## config.mk

```make
export PLATFORM = asap7
export DESIGN_NAME = mcs_di_bridge
export DESIGN_NICKNAME = d
export VERILOG_FILES = /design/src/rtl/mcs_di_bridge.sv
export SDC_FILE = /design/constraint.sdc
export NUM_CORES = 1
export LEC_CHECK = 0
export BUFFER_PORTS_ARGS = -buffer_cell BUFx2_ASAP7_75t_R
export CAP_MARGIN = 40
export CELL_PAD_IN_SITES_DETAIL_PLACEMENT = 2
export CELL_PAD_IN_SITES_GLOBAL_PLACEMENT = 2
export CORE_ASPECT_RATIO = 1.75
export CORE_MARGIN = 1
export CORE_UTILIZATION = 30
export CORNER = BC
export CTS_BUF_LIST = BUFx8_ASAP7_75t_R
export DETAILED_ROUTE_END_ITERATION = 10
export GPL_TIMING_DRIVEN = 0
export PLACE_DENSITY = 0.84
export RECOVER_POWER = 25
export SLEW_MARGIN = 15
export SYNTH_ARGS = -nofsm -noshare
export SYNTH_HDL_FRONTEND = slang
export SYNTH_SLANG_ARGS = --single-unit
```

## constraint.sdc

```tcl
# times in ps, capacitances in fF
create_clock -name ifclk -period 368 [get_ports ifclk]
set_clock_uncertainty 20 [all_clocks]
set_input_delay 0 -clock ifclk [delete_from_list [all_inputs] [get_ports ifclk]]
set_output_delay 0 -clock ifclk [all_outputs]
set_load 2 [all_outputs]
```

## src/rtl/mcs_di_bridge.sv

```systemverilog
// MCS IO bus to DI terminal bus bridge.
// Carries one single-word read or write at a time from the MCS IO port to a DI
// terminal, with a terminal-ready timeout and a pulse for strobes that arrive
// while a transfer is already in flight.
//
// state    | meaning
// ---------+---------------------------------------------------------------
// IDLE     | waiting for an MCS read or write strobe
// RD_WAIT  | read mode up, request pulsed, waiting for di_read_rdy
// RD_XFER  | di_read pulse, capturing terminal data and status
// WR_WAIT  | write mode up, waiting for di_write_rdy
// WR_XFER  | di_write pulse, capturing terminal status
// RESP     | io_ready pulse back to the MCS
module mcs_di_bridge #(
  parameter int          DATA_WIDTH = 32,
  parameter int          ADDR_BITS  = 28,
  parameter int          TIMEOUT    = 1024,
  parameter logic [15:0] TO_STATUS  = 16'hFFFF
) (
  input  logic                  ifclk,
  input  logic                  reset,
  input  logic                  io_read_strobe,
  input  logic                  io_write_strobe,
  input  logic [31:0]           io_address,
  input  logic [DATA_WIDTH-1:0] io_write_data,
  output logic [DATA_WIDTH-1:0] io_read_data,
  output logic                  io_ready,
  input  logic [15:0]           mcs_term_addr,
  output logic [15:0]           mcs_transfer_status,
  output logic                  busy_drop,
  output logic                  timeout,
  output logic [15:0]           di_term_addr,
  output logic [31:0]           di_reg_addr,
  output logic [31:0]           di_len,
  output logic                  di_read_mode,
  output logic                  di_read_req,
  output logic                  di_read,
  input  logic                  di_read_rdy,
  input  logic [DATA_WIDTH-1:0] di_reg_datao,
  output logic                  di_write_mode,
  output logic                  di_write,
  input  logic                  di_write_rdy,
  output logic [DATA_WIDTH-1:0] di_reg_datai,
  input  logic [15:0]           di_transfer_status
);

  typedef enum logic [2:0] {
    ST_IDLE,
    ST_RD_WAIT,
    ST_RD_XFER,
    ST_WR_WAIT,
    ST_WR_XFER,
    ST_RESP
  } state_t;

  // Down-counter loaded with TIMEOUT-1 on accept; abort when it hits zero.
  localparam int            CW      = (TIMEOUT > 1) ? $clog2(TIMEOUT) : 1;
  localparam logic [CW-1:0] TO_LOAD = (TIMEOUT > 0) ? CW'(TIMEOUT - 1) : '0;

  state_t        state;
  logic [CW-1:0] wait_cnt;
  logic [31:0]   word_addr;
  logic          to_expired;

  assign word_addr  = {{(32 - ADDR_BITS){1'b0}}, io_address[ADDR_BITS+1:2]};
  assign to_expired = (TIMEOUT > 0) && (wait_cnt == '0);

  // Burst length is fixed at one word.
  assign di_len = 32'd1;

  // Transfer sequencer with registered outputs and latched request fields.
  always_ff @(posedge ifclk) begin
    if (reset) begin
      state               <= ST_IDLE;
      wait_cnt            <= '0;
      io_read_data        <= '0;
      io_ready            <= 1'b0;
      mcs_transfer_status <= '0;
      busy_drop           <= 1'b0;
      timeout             <= 1'b0;
      di_term_addr        <= '0;
      di_reg_addr         <= '0;
      di_read_mode        <= 1'b0;
      di_read_req         <= 1'b0;
      di_read             <= 1'b0;
      di_write_mode       <= 1'b0;
      di_write            <= 1'b0;
      di_reg_datai        <= '0;
    end else begin
      di_read_req <= 1'b0;
      di_read     <= 1'b0;
      di_write    <= 1'b0;
      io_ready    <= 1'b0;
      busy_drop   <= 1'b0;
      timeout     <= 1'b0;

      if (state != ST_IDLE && (io_read_strobe || io_write_strobe))
        busy_drop <= 1'b1;

      case (state)
        ST_IDLE: begin
          if (io_read_strobe) begin
            di_reg_addr  <= word_addr;
            di_term_addr <= mcs_term_addr;
            di_read_mode <= 1'b1;
            di_read_req  <= 1'b1;
            wait_cnt     <= TO_LOAD;
            state        <= ST_RD_WAIT;
            // read has priority; a coincident write is dropped
            if (io_write_strobe)
              busy_drop <= 1'b1;
          end else if (io_write_strobe) begin
            di_reg_addr   <= word_addr;
            di_term_addr  <= mcs_term_addr;
            di_reg_datai  <= io_write_data;
            di_write_mode <= 1'b1;
            wait_cnt      <= TO_LOAD;
            state         <= ST_WR_WAIT;
          end
        end

        ST_RD_WAIT: begin
          // di_read_req is high only in the first wait cycle, so rdy is
          // ignored until the terminal has seen the request.
          if (!di_read_req && di_read_rdy) begin
            di_read <= 1'b1;
            state   <= ST_RD_XFER;
          end else if (to_expired) begin
            io_ready            <= 1'b1;
            timeout             <= 1'b1;
            mcs_transfer_status <= TO_STATUS;
            io_read_data        <= '0;
            di_read_mode        <= 1'b0;
            state               <= ST_RESP;
          end else begin
            wait_cnt <= wait_cnt - 1'b1;
          end
        end

        ST_RD_XFER: begin
          io_read_data        <= di_reg_datao;
          mcs_transfer_status <= di_transfer_status;
          io_ready            <= 1'b1;
          di_read_mode        <= 1'b0;
          state               <= ST_RESP;
        end

        ST_WR_WAIT: begin
          if (di_write_rdy) begin
            di_write <= 1'b1;
            state    <= ST_WR_XFER;
          end else if (to_expired) begin
            io_ready            <= 1'b1;
            timeout             <= 1'b1;
            mcs_transfer_status <= TO_STATUS;
            io_read_data        <= '0;
            di_write_mode       <= 1'b0;
            state               <= ST_RESP;
          end else begin
            wait_cnt <= wait_cnt - 1'b1;
          end
        end

        ST_WR_XFER: begin
          mcs_transfer_status <= di_transfer_status;
          io_ready            <= 1'b1;
          di_write_mode       <= 1'b0;
          state               <= ST_RESP;
        end

        ST_RESP: begin
          state <= ST_IDLE;
        end

        default: begin
          state <= ST_IDLE;
        end
      endcase
    end
  end

endmodule

```

* Yosys cells after proc, flatten, opt, wreduce, memory -nomap -nowiden
Index checks and enable logic that the tools add are counted.
Word-level totals: register bits 149, output and inout port bits 168, bits of input ports 134, logic and storage cells 100
Operators by class: mux-type cells 44, add/sub/neg operators 1, bitwise operators 4, reduce and logical (&&, ||, !) cells 24, equality and inequality tests 12
Operators with widths (count):
- 32-bit 2-to-1 mux | 5
- 32-bit case mux with 3 select lines | 1
- 16-bit 2-to-1 mux | 5
- 10-bit 2-to-1 mux | 5
- 16-bit case mux with 3 select lines | 1
- 10-bit case mux with 3 select lines | 1
- 3-bit nonzero test | 6
- 1-bit 2-to-1 mux | 16
- 3-bit 2-to-1 mux | 5
- 2-bit != test, second input constant | 7
- 3-bit case mux with 4 select lines | 1
- 10-bit logical NOT | 1
- 10-bit by 1-bit subtractor with 10-bit output, second input constant | 1
- 1-bit case mux with 3 select lines | 3
- 3-bit AND reduction | 3
- 4-bit AND reduction | 2
- 2-bit OR reduction | 4
- 3-bit by 2-bit == test with 1-bit output, second input constant | 2
- 5-bit AND reduction | 1
- 1-bit inverter | 4
- 3-bit by 1-bit == test with 1-bit output, second input constant | 1
- 3-bit == test, second input constant | 1
- 3-bit logical NOT | 1
- 3-bit != test, second input constant | 1
- other kinds (6) | 7

* Depth between registers and ports, before layout
Gate-level depths: netlist of the first run.
depth after elaboration 6, depth in mapped cells 8, mapped depth without buffers 5

* Worst setup path after synthesis of the first run
Ideal clock, no wire load.
kind register to register, start reg wait_cnt[2], end reg mcs_transfer_status[10], library setup time 13.2 ps, required time 334.8 ps, arrival 191.6 ps, cell stages (with the launch flop) 7, path slack 143.1 ps, path buffers 1, period minus slack after synthesis 224.9 ps, cells stage by stage DFFHQNx1 AND4x1 AND4x1 AND3x1 NOR2x2 BUFx4f AOI221x1
On the way: word-level cells in the longest chain between the ends 4, elaborated cells on any way between the ends 5
RTL lines:
- from (decl) | RTL line 61 | logic [CW-1:0] wait_cnt;
- from (signal assigned) | RTL line 136 | wait_cnt <= wait_cnt - 1'b1;
- from (signal assigned) | RTL line 160 | wait_cnt <= wait_cnt - 1'b1;
- 10-bit logical NOT * | RTL line 66 | assign to_expired = (TIMEOUT > 0) && (wait_cnt == '0);
- 16-bit 2-to-1 mux *
- 16-bit 2-to-1 mux, on equally long branches
- 16-bit case mux with 3 select lines *
- to (signal assigned) | RTL line 142 | mcs_transfer_status <= di_transfer_status;
- to (signal assigned) | RTL line 165 | mcs_transfer_status <= di_transfer_status;
- to (decl) | RTL line 29 | output logic [15:0] mcs_transfer_status,
Every way passes the cells marked *; elsewhere a longest branch is shown, timed or not. The select of a mux whose other input is x is not followed. A chain may end at the register's enable or synchronous reset.

* Worst setup path in the final report of the first run
start reg state[1], end reg di_reg_addr[26]
On the way: word-level cells in the longest chain between the ends 2
RTL lines:
- from (decl) | RTL line 60 | state_t state;
- from (signal assigned) | RTL line 74 | state <= ST_IDLE;
- from (signal assigned) | RTL line 108 | state <= ST_RD_WAIT;
- from (signal assigned) | RTL line 118 | state <= ST_WR_WAIT;
- 3-bit logical NOT | RTL line 100 | case (state)
- 2-bit AND reduction (no line)
- to (signal assigned) | RTL line 103 | di_reg_addr <= word_addr;
- to (signal assigned) | RTL line 113 | di_reg_addr <= word_addr;
- to (decl) | RTL line 33 | output logic [31:0] di_reg_addr,
No other way between the ends.

==> summary.md, run 1 <==
| Metric | Value |
|---|---|
| Status | `complete, but fails checks` |
| Failing checks | `hold timing` |
| Clock power share | `23.7%` |
| Synth Register Bits | `145` |
| WL final | `~5000 um` |
| Avg WL per Cell | `2.949 um` |
| Tcrit/Tclk final | `76.08%` |
| Ant diodes | `0` |
| Worst Hold Path Cells | `5` |
| Slew @ Worst Pin | `roughly 48 ps` |
| CP required | `391 ps` |
| Crit path cell chain | `BUFx6f, INVx1, OR4x1, BUFx3, BUFx3, OR2x2, BUFx2, OA211x2, BUFx2` |
| Critical Path Sink Type | `flop` |
| Kind of critical path | `reg2reg` |
| H-Tree Depth | `4` |
| Final net count | `1670` |
| Mapped Cells | `695` |
| Total grt overflow | `0` |
| Final Power | `2.151 mW` |
| Relative slew slack | `85.12%` |
| Tot GR Track Use | `11.38%` |
| Yosys cell types | `29` |
| First-pass GRT wire length | `5234 um` |
| Clock period minus worst slack | `280.0 ps` |
| Internal | `1.411 mW` |
| Die X | `around 15 um` |
| Register area share after synthesis | `a little under half` |
| Clock latency on the worst-skew pair | `51 ps` |
| Maximum VDD drop | `~4000 uV` |
| CTS tree | `built` |
| Comb pwr share | `38.4%` |
| Antenna Nets Post-Route | `0` |
| Clock Sinks | `145` |
| Fin Hold WS | `-10.97 ps` |
| Hold buffer count at CTS | `roughly 240` |
| CP max stage cell | `OR4x1` |
| Via count | `10.73k` |
| Max Slew Vio Count | `0` |
| Filler cells | `2249` |
| Max-cap violations | `0` |
| Static power due to leakage | `96.46 nW` |
| Port Buffer Count | `260` |
| Yosys warns | `1` |
| RSZ-0062 raised after global routing | `no` |
| P&R area growth vs syn | `76.13%` |
| Endpoints failing setup | `0` |
| Root Driver | `BUFx8` |
| Post-CTS setup repair buffer count | `0` |
| Power share of the sequential group | `37.9%` |
| DP Area | `between 100 and 150 sq um` |
| Largest net degree at the start of global routing | `17` |
| Final Cell Area | `157.5 sq um` |
| Fmax | `3572 MHz` |
| Boundary Pins | `approximately 300` |
| Switching Power | `~0.74 mW` |
| Worst reg-to-reg path cell count | `9` |
| Clock transition at path regs | `13 ps` |
| Setup WS post-layout | `approximately 90 ps` |
| Pre-CTS WS | `124.5 ps` |
| Worst Hold Class | `in2reg` |
| Initial DRC count | `~150` |
| Fraction of layout instances using a drive strength above 1 | `67.59%` |
| Initial Util | `30.30%` |
| WP data arrival | `303 ps` |
| Min-delay src | `io_write_data[31]` |
| Reg2reg setup slack | `88 ps` |
| Post-DR vias/cell | `6.247` |
| GP Congestion | `around 0.54` |
| Post-layout util | `53.37%` |
| Fin cells | `~1.7k` |
| Worst hold endpoint | `di_reg_datai[31]$_SDFFE_PP0P_` |
| Clock buffer depth | `2` |
| Die span in y | `24.84 um` |
| R2R Path Start | `state[1]$_SDFFE_PP0P_` |
| DRC | `0` |
| Post_cts resized | `0` |
| Final setup TNS | `0 ps` |
| Final hold vios | `10` |
| Worst R2R End | `di_reg_addr[26]$_SDFFE_PP0P_` |
| Startpoint Class | `flop` |
| Core area | `295.2 sq um` |
| Switching Share | `34.37%` |
| Final HPWL DP | `2216 um` |
| Number of global-route vias before repair | `9159` |
| TritonRoute pass-1 iters | `4` |
| CP max stage delay | `approximately 43 ps` |
| Placed insts | `1157` |
| Worst-path fanout max | `10` |
| Die area | `373.9 sq um` |
| CTS buffer count | `17` |
| Mapped cell area | `89.43 sq um` |
| FP Rows | `84` |
| PwrDens | `13650 mW/mm^2` |
| Syn_area_per_cell | `0.1287 sq um` |
==> per-layer routing <==
| metal | routed length (um) | share of wire (%) | GRT usage [%] | vias to the layer above |
|---|---|---|---|---|
| M1 | - | - | - | 3904 |
| M2 | 1575 | 31 | 19.72 | 5918 |
| M3 | 2833 | 56 | 26.41 | 681 |
| M4 | 371 | 7.3 | 3.558 | 223 |
| M5 | 282 | 5.6 | 5.119 | 0 |
| M6 | 0 | 0 | 0 | 0 |
| M7 | 0 | 0 | 0 | - |
==> power groups by stage <==
| stage | registers [mW] | clock network, mW | logic, mW |
|---|---|---|---|
| floorplan | 0.815 | 0 | 0.432 |
| detailed placement | 0.822 | 0 | 0.605 |
| global placement | 0.820 | 0 | 0.599 |
| finish | 0.816 | 0.509 | 0.826 |
| global route | 0.818 | 0.523 | 0.852 |
| CTS | 0.803 | 0.497 | 0.683 |
==> cell usage after synthesis (all sizes together) <==
master	n	area, sq um
BUF	82	6.342
OA21	5	0.5103
OR2	46	4.024
AND5	3	0.3499
TIELO	1	0.04374
OR5	4	0.4666
AOI211	1	0.1750
OR4	5	0.5103
XOR2	1	0.1604
AO21	37	3.237
AOI21	6	0.6998
MAJ	1	0.1312
OA211	86	10.03
NOR2	14	1.283
AND4	6	0.6124
AOI221	18	3.674
AND2	6	0.5249
DFFHQN	145	42.28
AO22	34	4.461
OR3	4	0.3499
TIEHI	1	0.04374
AND3	14	1.225
INV	161	7.042
NAND2	13	1.137
OAI21	1	0.1166
==> flip-flops by register name, summed over array words and instances, names as in the netlist, 3 cells and up <==
name                 count
io_read_data            32
wait_cnt                10
di_reg_addr             28
di_reg_datai            32
di_term_addr            16
state                    3
mcs_transfer_status     16
==> layout by cell type, fill, tap and decap left out, types with 13 or more instances in the layout <==
| master | instances |
|---|---|
| BUFx8 | 18 |
| INVx1 | 162 |
| DFFHQNx1 | 145 |
| OA211x2 | 86 |
| NAND2x1 | 13 |
| AOI221x1 | 18 |
| TIELOx1 | 35 |
| AND3x1 | 14 |
| AO22x1 | 34 |
| AO21x1 | 37 |
| NOR2x1 | 13 |
| BUFx2 | 863 |
| OR2x2 | 46 |
==> cell families after synthesis <==
group	synth area share, %
compound gates	25.61
xor+xnor	0.1793
buf+inv	14.97
other cells	0.09782
simple gates	11.72
fa+ha+maj	0.1467
flops	47.28
==> worst max-delay path, delay by kind of cell (launching register included) <==
| family | cells | cell delay, ps |
|---|---|---|
| buf+inv | 6 | 117 |
| simple gates | 2 | 64 |
| flops | 1 | 42 |
| compound gates | 1 | 24 |
==> cell type report <==
class	count	area, sq um	share of cell area (%)
Timing Repair Buffer	788	57.45	36.47
Sequential cell	145	42.28	26.84
Multi-Input combinational cell	305	33.68	21.38
Inverter	161	7.042	4.471
Buffer	82	6.342	4.026
Tap cell	168	4.899	3.110
Clock buffer	18	3.149	1.999
Tie cell	36	1.575	0.9996
Clock inverter	14	1.108	0.7034
==> worst max path at each step <==
stage	startpoint	end	slack, ps	cells after the start
floorplan	wait_cnt[2]$_SDFFE_PP0P_	mcs_transfer_status[10]$_SDFFE_PP0P_	143	6
global placement	wait_cnt[0]$_SDFFE_PP0P_	mcs_transfer_status[10]$_SDFFE_PP0P_	125	6
detailed placement	wait_cnt[2]$_SDFFE_PP0P_	mcs_transfer_status[10]$_SDFFE_PP0P_	124	6
CTS	wait_cnt[0]$_SDFFE_PP0P_	mcs_transfer_status[10]$_SDFFE_PP0P_	111	7
global route	state[1]$_SDFFE_PP0P_	di_reg_addr[26]$_SDFFE_PP0P_	85	9
finish	state[1]$_SDFFE_PP0P_	di_reg_addr[26]$_SDFFE_PP0P_	88	9
No activity file was read; power rests on OpenSTA's default activity.
==> run 2, diff against run 1 <==
clock period = 265 ps   (was 368 ps; I/O delays follow)
==> summary.md, run 2 (same netlist as run 1, synthesis figures left out) <==
| Metric | Value |
|---|---|
| Pre-CTS WS | `21.49 ps (was 124.5 ps)` |
| Commonest non-fill, non-tap cells in the layout | `863 x BUFx2, 162 x INVx1, 144 x DFFHQNx1 (was 863 x BUFx2, 162 x INVx1, 145 x DFFHQNx1)` |
| Port Buffer Count | `260 (unchanged)` |
| DP Area | `114.8 sq um (unchanged)` |
| Clock transition at path regs | `14 ps (was 13 ps)` |
| Fin cells | `1717 (unchanged)` |
| Die X | `15.05 um (unchanged)` |
| CTS buffer count | `17 (unchanged)` |
| Avg WL per Cell | `2.936 um (was 2.949 um)` |
| Worst Hold Class | `in2reg (unchanged)` |
| Largest net degree at the start of global routing | `17 (unchanged)` |
| Clock period minus worst slack | `264.8 ps (was 280.0 ps)` |
| Endpoints failing setup | `0 (unchanged)` |
| Placed insts | `1157 (unchanged)` |
| M2 Wirelength | `1560 um (was 1575 um)` |
| Fmax | `3776 MHz (was 3572 MHz)` |
| M4 WL | `343 um (was 371 um)` |
| Final net count | `1670 (unchanged)` |
| Boundary Pins | `302 (unchanged)` |
| Final Power | `2.983 mW (was 2.151 mW)` |
| Status | `complete, but fails checks (unchanged)` |
| Worst-path fanout max | `10 (unchanged)` |
| Kind of critical path | `reg2reg (unchanged)` |
| Die span in y | `24.84 um (unchanged)` |
| FP Rows | `84 (unchanged)` |
| M3 WL | `2861 um (was 2833 um)` |
| WL final | `5041 um (was 5063 um)` |
| CTS tree | `built (unchanged)` |
| Clock latency on the worst-skew pair | `50 ps (was 51 ps)` |
| Total grt overflow | `0 (unchanged)` |
| Critical Path Sink Type | `flop (unchanged)` |
| H-Tree Depth | `4 (unchanged)` |
| Startpoint Class | `flop (unchanged)` |
| Post-layout util | `53.38% (was 53.37%)` |
| Initial DRC count | `192 (was 154)` |
| Fraction of layout instances using a drive strength above 1 | `67.72% (was 67.59%)` |
| Top Registers | `di_reg_datai (32), io_read_data (32), di_reg_addr (28) (unchanged)` |
| Antenna Nets Post-Route | `0 (unchanged)` |
| Final HPWL DP | `2216 um (unchanged)` |
| Die area | `373.9 sq um (unchanged)` |
| Clock buffer depth | `2 (unchanged)` |
| Static power due to leakage | `95.83 nW (was 96.46 nW)` |
| Clock Sinks | `145 (unchanged)` |
| Max Slew Vio Count | `0 (unchanged)` |
| CP required | `287 ps (was 391 ps)` |
| Via count | `10.71k (was 10.73k)` |
| Tot GR Track Use | `10.97% (was 11.38%)` |
| Post-DR vias/cell | `6.240 (was 6.247)` |
| First-pass GRT wire length | `5070 um (was 5234 um)` |
| Fin Hold WS | `-11.29 ps (was -10.97 ps)` |
| Ant diodes | `0 (unchanged)` |
| WP data arrival | `287 ps (was 303 ps)` |
| Initial Util | `30.30% (unchanged)` |
| TritonRoute pass-1 iters | `5 (was 4)` |
| Commonest non-fill, non-tap cell in the layout | `BUFx2 (unchanged)` |
| Final hold vios | `11 (was 10)` |
| Root Driver | `BUFx8 (unchanged)` |
| DRC | `0 (unchanged)` |
| GP Congestion | `0.5433 (unchanged)` |
| Setup WS post-layout | `0.1514 ps (was 88.03 ps)` |
| Number of global-route vias before repair | `9160 (was 9159)` |
| Filler cells | `2283 (was 2249)` |
| Final setup TNS | `0 ps (unchanged)` |
| Core area | `295.2 sq um (unchanged)` |
| Failing checks | `hold timing (unchanged)` |
| Maximum VDD drop | `5301 uV (was 3990 uV)` |
| Slew @ Worst Pin | `49.61 ps (was 47.62 ps)` |
| PwrDens | `18930 mW/mm^2 (was 13650 mW/mm^2)` |
| P&R area growth vs syn | `76.16% (was 76.13%)` |
| Final Cell Area | `157.6 sq um (was 157.5 sq um)` |
| Tcrit/Tclk final | `99.94% (was 76.08%)` |
| Relative slew slack | `84.50% (was 85.12%)` |
| Max-cap violations | `0 (unchanged)` |
run 2: changes by cell type in the layout (fill, tap and decap cells not counted):
| cell | previous run | this run |
|---|---|---|
| AND4x1 | 6 | 5 |
| AND4x2 | 0 | 1 |
| DFFHQNx1 | 145 | 144 |
| DFFHQNx2 | 0 | 1 |
run 2: report_power, final:
part           internal (mW)  switching (mW)  leakage (nW)
Combinational          0.578           0.564          68.7
Clock                  0.335           0.372          3.52
Sequential              1.04          0.0895          23.6
Total                   1.96            1.03          95.8
run 2: timing repair:
action	in CTS	in global routing
hold buffers	241	287
hold endpoints to repair	140	125
gates resized for setup	0	2
endpoints found under the setup margin	0	3
setup buffers	0	0
run 2: worst max-delay path, cell delays in order, from the launching register on:
cell      delay [ps]
DFFHQNx1          52
AND4x1            37
AND4x2            37
AND3x1            25
NOR2x2            20
BUFx4f            27
AOI221x1          16
BUFx2             18
run 2: path summary, 6_finish.rpt:
kind	startpoint	cells past startpoint	to	slack, ps
max	wait_cnt[0]$_SDFFE_PP0P_	7	mcs_transfer_status[2]$_SDFFE_PP0P_	0.2
min reg2reg	wait_cnt[9]$_SDFFE_PP0P_	1	wait_cnt[9]$_SDFFE_PP0P_	26
max reg2reg	wait_cnt[0]$_SDFFE_PP0P_	7	mcs_transfer_status[2]$_SDFFE_PP0P_	0.2
min	io_write_data[6]	5	di_reg_datai[6]$_SDFFE_PP0P_	-11
run 2: cell type report:
cell class,count,area [sq um],area share [%]
inverter,161,7.042,4.470
multi-input combinational,305,33.69,21.39
clock inverter,14,1.108,0.7033
timing repair buffer,788,57.45,36.46
clock buffer,18,3.149,1.999
sequential,145,42.30,26.85
buffer,82,6.342,4.026
tap,168,4.899,3.109
tie,36,1.575,0.9994
run 2: layer usage:
layer	vias up	global-route usage [%]	share of wire (%)
M7	-	0	0
M6	0	0	0
M5	0	4.363	5.5
M4	215	3.717	6.8
M3	711	25.81	57
M2	5884	18.87	31
M1	3904	-	-
